--- config.mk ---
export PLATFORM = ihp-sg13g2
export DESIGN_NAME = soc_bus_fabric
export DESIGN_NICKNAME = d
export VERILOG_FILES = /design/src/rtl/soc_bus_pkg.sv /design/src/rtl/soc_bus_rdmux.sv /design/src/rtl/soc_bus_fabric.sv
export SDC_FILE = /design/constraint.sdc
export NUM_CORES = 1
export LEC_CHECK = 0
export BUFFER_PORTS_ARGS = -buffer_cell sg13g2_buf_2
export CORE_AREA = 18 18 132 135
export CTS_CLUSTER_DIAMETER = 80
export CTS_CLUSTER_SIZE = 4
export DETAILED_ROUTE_END_ITERATION = 16
export DIE_AREA = 0 0 150 153
export PLACE_DENSITY_LB_ADDON = 0.12
export SLEW_MARGIN = 20
export SYNTH_ARGS = -nofsm -noshare
export SYNTH_HDL_FRONTEND = slang
export SYNTH_HIERARCHICAL = 1
export SYNTH_SLANG_ARGS = --single-unit
--- constraint.sdc ---
create_clock -name clk -period 2.29 [get_ports clk]
set_input_delay 0.229 -clock clk [delete_from_list [all_inputs] [get_ports clk]]
set_output_delay 0.229 -clock clk [all_outputs]
set_load 0.01 [all_outputs]
--- src/rtl/soc_bus_pkg.sv ---
// soc_bus_pkg: shared state encoding, default memory map and width helper for the bus fabric
package soc_bus_pkg;
  typedef enum logic [1:0] {
    ST_IDLE  = 2'd0,
    ST_WAIT  = 2'd1,
    ST_FORCE = 2'd2
  } state_t;
  localparam logic [3:0] MAP_SRAM = 4'h4;
  localparam logic [3:0] MAP_ROM  = 4'h0;
  localparam logic [3:0] MAP_UART = 4'he;
  localparam logic [3:0] MAP_GPIO = 4'hd;
  function automatic int clog2(input int v);
    int r = 0;
    while ((1 << r) < v) r++;
    return r;
  endfunction
endpackage

--- src/rtl/soc_bus_rdmux.sv ---
// soc_bus_rdmux: parametrised one-hot AND-OR read-data mux
module soc_bus_rdmux #(
  parameter int N = 4,
  parameter int W = 32
) (
  input  logic [N-1:0]   sel,
  input  logic [N*W-1:0] din,
  output logic [W-1:0]   dout
);
  always_comb begin
    dout = '0;
    for (int i = 0; i < N; i++) dout = dout | (din[i*W +: W] & {W{sel[i]}});
  end
endmodule

--- src/rtl/soc_bus_fabric.sv ---
// soc_bus_fabric: address-decoding data-bus interconnect with wait stall, timeout/unmapped abort and fault capture
module soc_bus_fabric
  import soc_bus_pkg::*;
#(
  parameter int NSLV = 4,
  parameter int SEL_MSB = 31,
  parameter int SEL_LSB = 28,
  parameter logic [NSLV*(SEL_MSB-SEL_LSB+1)-1:0] SLV_BASE = {MAP_GPIO, MAP_UART, MAP_ROM, MAP_SRAM},
  parameter int TIMEOUT = 255,
  parameter bit ABORT_UNMAPPED = 1'b1
) (
  input  logic              clk,
  input  logic              rst,
  input  logic              ram_cen,
  input  logic              ram_wen,
  input  logic [31:0]       ram_addr,
  output logic [31:0]       ram_rdata,
  output logic              ram_abort,
  output logic              cpu_en,
  output logic [NSLV-1:0]   s_ce,
  input  logic [NSLV*32-1:0] s_rdata,
  input  logic [NSLV-1:0]   s_wait,
  input  logic              err_clr,
  output logic              err_valid,
  output logic [31:0]       err_addr,
  output logic              err_wr,
  output logic              err_tout
);
  localparam int SW = SEL_MSB - SEL_LSB + 1;
  localparam int CW = clog2(TIMEOUT + 1);
  state_t state, state_nxt;
  logic [CW-1:0] wait_cnt, cnt_nxt;
  logic [NSLV-1:0] hit, sel_d;
  logic sw, unmapped, at_max, en_fsm, forced, unm_ev, fault;
  always_comb begin
    hit = '0;
    for (int i = NSLV - 1; i >= 0; i--)
      if (ram_cen && ram_addr[SEL_MSB:SEL_LSB] == SLV_BASE[i*SW +: SW]) begin
        hit = '0;
        hit[i] = 1'b1;
      end
  end
  assign forced   = state == ST_FORCE;
  assign s_ce     = forced ? '0 : hit;
  assign sw       = |(hit & s_wait);
  assign unmapped = ram_cen & ~|hit;
  assign at_max   = wait_cnt == CW'(TIMEOUT);
  always_comb begin
    state_nxt = ST_IDLE;
    cnt_nxt = '0;
    en_fsm = 1'b1;
    case (state)
      ST_IDLE: if (sw) begin
        state_nxt = ST_WAIT;
        cnt_nxt = CW'(1);
        en_fsm = 1'b0;
      end
      ST_WAIT: if (sw) begin
        state_nxt = at_max ? ST_FORCE : ST_WAIT;
        cnt_nxt = at_max ? wait_cnt : wait_cnt + 1'b1;
        en_fsm = 1'b0;
      end
      default: ;
    endcase
  end
  assign cpu_en = rst | en_fsm;
  assign unm_ev = en_fsm & ~forced & unmapped;
  assign fault  = forced | unm_ev;
  always_ff @(posedge clk) begin
    if (rst) begin
      state <= ST_IDLE;
      wait_cnt <= '0;
      sel_d <= '0;
      ram_abort <= 1'b0;
      err_valid <= 1'b0;
      err_addr <= '0;
      err_wr <= 1'b0;
      err_tout <= 1'b0;
    end else begin
      state <= state_nxt;
      wait_cnt <= cnt_nxt;
      if (en_fsm) sel_d <= forced ? '0 : hit;
      ram_abort <= forced | (unm_ev & ABORT_UNMAPPED);
      if (fault && (!err_valid || err_clr)) begin
        err_valid <= 1'b1;
        err_addr <= ram_addr;
        err_wr <= ram_wen;
        err_tout <= forced;
      end else if (err_clr) err_valid <= 1'b0;
    end
  end
  soc_bus_rdmux #(.N(NSLV), .W(32)) u_rdmux (
    .sel  (rst ? '0 : sel_d),
    .din  (s_rdata),
    .dout (ram_rdata)
  );
endmodule
Word level (Yosys, flattened, before mapping)
Cells that the tools add are included.
Word-level totals
  memory bits (read-only): 0
  memories: 0
  input port bits: 169
  bits in writable memories: 0
  bits in latches: 0
  output and inout bits: 73
  bits in registers: 50
  word-level logic and storage cells: 62
Operators by class
  bitwise gates (word level): 14
  muxes and demuxes: 18
  divide/modulo/power cells: 0
  add/subtract/negate cells: 1
  multiply operators: 0
  eq/ne operators: 7
  shift operators: 0
  order comparisons: 0
  reductions and logical operators: 14
Operator list (count)
  $and 32x32->32: 4
  $or 32x32->32: 3
  $mux 4: 6
  $mux 8: 2
  $pmux 8 s2: 1
  $add 8x1->8 const B: 1
  $eq 4x4->1 const B: 2
  $eq 8x8->1 const B: 1
  $reduce_or 4->1: 2
  $mux 1: 6
  $logic_and 1x1->1: 5
  $and 4x4->4: 1
  $eq 4x3->1 const B: 1
  $logic_not 4->1: 1
  $mux 2: 2
  $pmux 2 s2: 1
  $and 1x1->1: 3
  $ne 3x3->1 const B: 1
  $eq 2x1->1 const B: 1
  $eq 2x2->1 const B: 1
  $logic_not 1->1: 2
  $logic_not 2->1: 1
  $or 1x1->1: 2
  $reduce_bool 2->1: 1
  3 further kinds: 3

Logic depth before layout (Yosys ltp)
Gate-level depths: netlist of run 1.
  depth after elaboration: 15
  mapped depth: 7
  depth with buffers taken out: 4

Cells and area by module
The synthesis of run 1 kept the hierarchy.
Modules (own cells, without submodules)
  soc_bus_fabric: area each 4820.7 sq um, cells each 257, sequential area each 2449.4 sq um, instances 1
  soc_bus_rdmux: area each 1391.0 sq um, cells each 112, sequential area each 0.0 sq um, instances 1

Worst setup path before layout of run 1
OpenSTA, ideal clock, no wires.
  path type: input to output
  from: input rst
  to: output ram_rdata[0]
  cell stages on the path: 7
  data required time: 2061 ps
  path slack: 1138 ps
  data arrival time: 923 ps
  cells stage by stage: buf_1 -> buf_1 -> nor2b_1 -> buf_8 -> buf_8 -> a22oi_1 -> nand2_1
On the way
  cells in the longest elaborated chain, start to end: 5
  elaborated cells between the ends (all ways): 8
  classes of those cells: 1 x mux; 7 x bitwise
RTL lines
  start: declaration: line soc_bus_fabric.sv:13  | input logic rst,
  $mux 4 (*): line soc_bus_fabric.sv:93  | .sel (rst ? '0 : sel_d),
  $and 32x32->32: line soc_bus_rdmux.sv:12  | for (int i = 0; i < N; i++) dout = dout | (din[i*W +: W] & {W{sel[i]}});
  $or 32x32->32 (2 in a row): line soc_bus_rdmux.sv:12
  $or 32x32->32 (*): line soc_bus_rdmux.sv:12
  end: declaration: line soc_bus_fabric.sv:17  | output logic [31:0] ram_rdata,
Mark *: on every way between the ends. The rest lies on a longest branch, timed or not.

Final worst setup path of run 1
  from: register sel_d[3]
  to: output ram_rdata[14]
On the way
  cells in the longest elaborated chain, start to end: 3
RTL lines
  start: declaration: line soc_bus_fabric.sv:33  | logic [NSLV-1:0] hit, sel_d;
  start signal: assignment: line soc_bus_fabric.sv:82  | if (en_fsm) sel_d <= forced ? '0 : hit;
  $mux 4: line soc_bus_fabric.sv:93
  $and 32x32->32: line soc_bus_rdmux.sv:12
  $or 32x32->32: line soc_bus_rdmux.sv:12
Every way passes these cells.

==> results of run 1 <==
## metal layers
layer | vias up | share of wire (%)
Metal1 | 1923 | -
Metal2 | 1624 | 51
Metal3 | 94 | 46
Metal4 | 2 | 3.1
Metal5 | - | 0.028
## kinds of logic (layout without fill, tap and decap cells)
group,count (synthesis),after routing,synth area share (%)
compound gates,81,81,13.89
xor+xnor,2,2,0.4673
buf+inv,40,306,12.21
flops,50,50,39.43
mux,38,38,11.10
other cells,1,50,0.1168
simple gates,157,157,22.78
## final cells by class
type                    count  area share, %
multi-input cells         278          35.25
repair buffers            281          29.15
flip-flops and latches     50          28.78
tie cells                  50          4.264
clock buffers               9          1.535
inverters                  10         0.6397
clock inverters             6         0.3838
## layout by cell type (no fill, tap or decap), types with 6 or more instances in the layout
| cell | netlist | final |
|---|---|---|
| inv_1 | 10 | 16 |
| a22oi_1 | 67 | 67 |
| tiehi | 1 | 50 |
| nor2b_1 | 74 | 74 |
| dfrbpq_1 | 50 | 50 |
| buf_2 | 0 | 243 |
| buf_4 | 1 | 9 |
| mux2_1 | 38 | 38 |
| nand2b_1 | 6 | 6 |
| nand2_1 | 36 | 36 |
| buf_1 | 9 | 38 |
| nor2_1 | 11 | 11 |
| nor3_1 | 8 | 8 |
| a21oi_1 | 8 | 8 |
## report_power, final
part           total [mW]  internal (mW)  switching [mW]
combinational       0.292          0.175           0.116
sequential           1.25           1.23          0.0147
clock               0.345          0.153           0.192
total                1.88           1.56           0.323
## sequential cells by signal, indices dropped and copies added (netlist names)
signal / flops
err_addr: 32
wait_cnt: 8
sel_d: 4
state: 2
err_tout: 1
err_valid: 1
err_wr: 1
ram_abort: 1
## worst register-to-register path: stages (launching register included)
cell      delay, ps
dfrbpq_1        230
nand2b_1        180
nor2_2          110
a21o_1          220
buf_2           170
buf_1           220
mux2_1          220
## stage by stage
step / hold slack, ps / total power [mW] / area [µm²] / cells
after floorplan: 282.6 / 1.414 / 6570 / 418
after global placement: 298.0 / 1.546 / 8346 / 669
after detailed placement: 304.7 / 1.553 / 8346 / 669
after CTS: 237.7 / 1.896 / 8510 / 684
after global routing: 231.6 / 1.951 / 8510 / 684
final: 249.6 / 1.882 / 8510 / 684
## worst paths after layout
| check | start | cells after the start | slack (ps) | end |
|---|---|---|---|---|
| min | ram_addr[14] | 3 | 250 | err_addr[14]$_SDFFE_PP0P_ |
| min reg2reg | wait_cnt[5]$_SDFFE_PP0P_ | 2 | 320 | wait_cnt[5]$_SDFFE_PP0P_ |
| max | sel_d[3]$_SDFFE_PP0P_ | 6 | 700 | ram_rdata[14] |
| max reg2reg | state[0]$_SDFF_PP0_ | 6 | 820 | err_addr[5]$_SDFFE_PP0P_ |
==> impl_metrics.json, run 1 <==
{
  "routed-via-count": 3643,
  "final_layout_size_suffix_gt1_share_pct": 37.87,
  "ctsResizeCount": 0,
  "netlist_top_cells_area": "dfrbpq_1 39%, a22oi_1 12%, mux2_1 11%",
  "cp_common_cell": "buf_1",
  "p_leak_nw": 324.9,
  "synth.top_cell.area_share_pct": 39.43,
  "clock_sinks": 50,
  "grt-ovfl-total": 0,
  "fin_util_pct": 65.96,
  "grt_use_metal3_pct": 15.44,
  "drt_first_iter_violations": 194,
  "dr.pass1.iters": 5,
  "max_stage_delay_ps": 330,
  "slew_viol_final": 0,
  "cts_hold_buf": 0,
  "grt_max_degree": 9,
  "hpwl_um": 15420,
  "port_buffers": 241,
  "status": "finished clean",
  "maxSlewHeadroom_pct": 84.93,
  "drt-wirelength-per-cell_um": 25.86,
  "rsz0062_at_grt": "false",
  "remaining_drc_errors": 0,
  "startpoint_type": "flip-flop",
  "cts_made_buffers": 9,
  "diodes": 0,
  "totalWireLength_um": 17690,
  "fin_skew_ps": 6.075,
  "htreeDepth": 3,
  "setup_slack_ps": 699.9,
  "tns_ps": 0,
  "cts_buffer_depth": 2,
  "fp.dieH_um": 153,
  "yosysSeqAreaShare_pct": 39.43,
  "worstPathArrival_ps": 1360,
  "ys_ff_latch": 50,
  "crit_type": "flip-flop to output pin",
  "final-seq-area_um2": 2449,
  "syn_avg_cell_area_um2": 16.84,
  "tightest_slew_ps": 377.9,
  "fanout_violations": 0,
  "antenna_found_initial": 0,
  "path_cells": "nor2b_1, buf_1, buf_1, a22oi_1, nand2_1, buf_2",
  "initial_utilization_pct": 48.17,
  "setup_viol": 0,
  "cts_tree": "done",
  "cts_root_buf": "buf_4",
  "gr-usage-metal4_pct": 0,
  "critPathBufInv": 3,
  "cp_max_fo": 8,
  "min_path_type": "primary input to flip-flop",
  "globalplace.congestion": 0.5226,
  "synth_cells": 369,
  "tap-cell-count": 0,
  "viasPerCell": 5.326,
  "maxCapViolCount": 0,
  "rows": 30,
  "dominantRegCellSynth": "dfrbpq_1",
  "wl_metal4_um": 541,
  "die_w_um": 150,
  "ys_warn_count": 4,
  "synth_cell_types": 30,
  "syn_area_um2": 6214,
  "antenna_left": 0,
  "fin_nets": 849,
  "worst_path_max_delay_cell": "nor2b_1",
  "vdd_ir_drop_max_uv": 1649,
  "synth_common_cells": "74 x nor2b_1, 67 x a22oi_1, 50 x dfrbpq_1",
  "die_area_um2": 22950,
  "core-area_um2": 12900,
  "multiInputGateArea_um2": 2999,
  "critPathRequiredTime_ps": 2060,
  "route.metal3.wl_um": 8107,
  "yosysMostFrequentCell": "nor2b_1",
  "powerDensity_nw_per_um2": 221.2,
  "grt_pass1_wl_um": 26270,
  "area_growth_pct": 36.93,
  "fmax_ghz": 0.6289,
  "setup.worst_path.end_class": "output pin",
  "postCtsSetupBuffers": 0,
  "place_ws_ps": 597.0,
  "num_io_pins": 242,
  "metal2_usage_pct": 25.45,
  "period_minus_slack_ps": 1590,
  "wl_metal2_um": 9034,
  "synth_largest_area_cell": "dfrbpq_1",
  "worstSkewPairLatency_ps": 240,
  "finalHoldViolCount": 0,
  "grt_pass1_vias": 3775,
  "post-route-period-util_pct": 69.44,
  "grt-busiest-layer": "Metal2",
  "n_fill_cell": 685,
  "cp_top_family": "buffers and inverters",
  "clk_pin_slew_ps": 50,
  "grt_usage_pct": 9.990
}
Power figures use the tool's default switching activity.
==> inputs of run 2 (changes only) <==
CORE_AREA = 18 18 143 146   (was 18 18 132 135)
DIE_AREA = 0 0 161 164   (was 0 0 150 153)
clock period = 1.4 ns   (was 2.29 ns; I/O delays follow)
==> impl_metrics.json, run 2 (same netlist as run 1, synthesis figures left out) <==
{
  "crit_type": "flip-flop to output pin",
  "power.share.sequential_pct": 66.0,
  "die_w_um": 161,
  "die_area_um2": 26400,
  "regMostFlops": "err_addr",
  "placed_area_um2": 8422,
  "num_io_pins": 242,
  "dr.pass1.iters": 4,
  "tns_ps": 0,
  "htreeDepth": 3,
  "cts_tree": "done",
  "diodes": 0,
  "final_area_um2": 8591,
  "fin_nets": 854,
  "r2r_end": "err_addr[16]$_SDFFE_PP0P_",
  "final_layout_size_suffix_gt1_share_pct": 39.33,
  "clock_sinks": 50,
  "grt-ovfl-total": 0,
  "crit_path_end": "ram_rdata[20]",
  "final_cell_mix": "250 x buf_2, 73 x nor2b_1, 67 x a22oi_1",
  "cts_root_buf": "buf_4",
  "powerDensity_nw_per_um2": 358.8,
  "cts_made_buffers": 9,
  "grt_usage_pct": 8.816,
  "rr_startpoint": "state[0]$_SDFF_PP0_",
  "p_leak_nw": 481.0,
  "rows": 33,
  "area_growth_pct": 38.25,
  "wl_metal4_um": 316,
  "power_switching_mw": 0.5279,
  "grt_pass1_vias": 3769,
  "rrSetupSlack_ps": 250,
  "ctsResizeCount": 0,
  "wl_metal2_um": 9296,
  "grt_max_degree": 9,
  "cp_max_fo": 8,
  "place_ws_ps": 133.6,
  "final_common_cell": "buf_2",
  "tightest_slew_ps": 337.2,
  "remaining_drc_errors": 0,
  "worstSkewPairLatency_ps": 240,
  "setup_slack_ps": 161.0,
  "rsz0062_at_grt": "false",
  "switching_share_pct": 17.13,
  "numPlacedInstances": 674,
  "reg2reg_depth": 5,
  "setup.worst_path.end_class": "output pin",
  "totalWireLength_um": 17820,
  "finalHoldViolCount": 0,
  "routed-via-count": 3563,
  "initial_utilization_pct": 40.07,
  "postCtsSetupBuffers": 0,
  "min_path_type": "primary input to flip-flop",
  "finalPower_mw": 3.082,
  "critPathRequiredTime_ps": 1260,
  "final_cell_count_no_fill": 689,
  "globalplace.congestion": 0.6047,
  "cts_hold_buf": 0,
  "tap-cell-count": 0,
  "status": "finished clean",
  "drt-wirelength-per-cell_um": 25.87,
  "maxSlewHeadroom_pct": 86.55,
  "fin_util_pct": 55.40,
  "timing.hold.ws_ps": 163.9,
  "grt_pass1_wl_um": 26300,
  "fin_skew_ps": 8.539,
  "power_frac_comb_pct": 15.6,
  "fmax_ghz": 0.8071,
  "fanout_violations": 0,
  "vdd_ir_drop_max_uv": 7000,
  "largest_reg_flops": 32,
  "viasPerCell": 5.171,
  "fp.dieH_um": 164,
  "drt_first_iter_violations": 171,
  "clk_pin_slew_ps": 50,
  "cts_buffer_depth": 2,
  "slew_viol_final": 0,
  "post-route-period-util_pct": 88.50,
  "top_regs": "err_addr: 32 flops, wait_cnt: 8 flops, sel_d: 4 flops",
  "hpwl_um": 15620,
  "startpoint_type": "flip-flop",
  "critPathLaunch": "sel_d[3]$_SDFFE_PP0P_",
  "core-area_um2": 15510,
  "antenna_left": 0,
  "antenna_found_initial": 0,
  "clkPwrFrac_pct": 18.4,
  "setup_viol": 0,
  "maxCapViolCount": 0,
  "intPower_mw": 2.554,
  "worstPathArrival_ps": 1100,
  "route.metal3.wl_um": 8209,
  "port_buffers": 241,
  "period_minus_slack_ps": 1239
}
run 2: power groups by stage:
stage	Sequential, mW	Combinational, mW	Clock [mW]
after floorplan	2.07	0.242	0
after global placement	2.06	0.474	0
after detailed placement	2.06	0.481	0
after CTS	2.04	0.482	0.585
after global routing	2.04	0.522	0.629
final	2.04	0.480	0.567
run 2: how the worst min path moves through the flow:
stage,to,slack [ps],start,cells past startpoint
detailed placement,wait_cnt[5]$_SDFFE_PP0P_,300,wait_cnt[5]$_SDFFE_PP0P_,2
floorplan,wait_cnt[7]$_SDFFE_PP0P_,280,wait_cnt[7]$_SDFFE_PP0P_,2
global placement,wait_cnt[5]$_SDFFE_PP0P_,300,wait_cnt[5]$_SDFFE_PP0P_,2
finish,err_addr[21]$_SDFFE_PP0P_,160,ram_addr[21],3
global route,err_addr[3]$_SDFFE_PP0P_,140,ram_addr[3],3
CTS,err_addr[21]$_SDFFE_PP0P_,150,ram_addr[21],3
run 2: cell type report:
type	count	area [µm²]
clock buffers	9	130.6
clock inverters	6	32.66
fillers	919	6916
inverters	10	54.43
multi-input cells	278	3003
flip-flops and latches	50	2449
tie cells	50	362.9
repair buffers	286	2558
run 2: worst max-delay path, stage by stage, from the launching register on:
cell and delay [ps]:
dfrbpq_1 180, nor2b_1 240, buf_2 200, a22oi_1 90, nand2_1 60, buf_2 100
run 2: metal layers:
layer   share of wire, %  vias to the layer above  track usage (%)
Metal5                 0                        -                0
Metal4               1.8                        0                0
Metal3                46                       57            14.52
Metal2                52                     1577            21.64
Metal1                 -                     1929                -
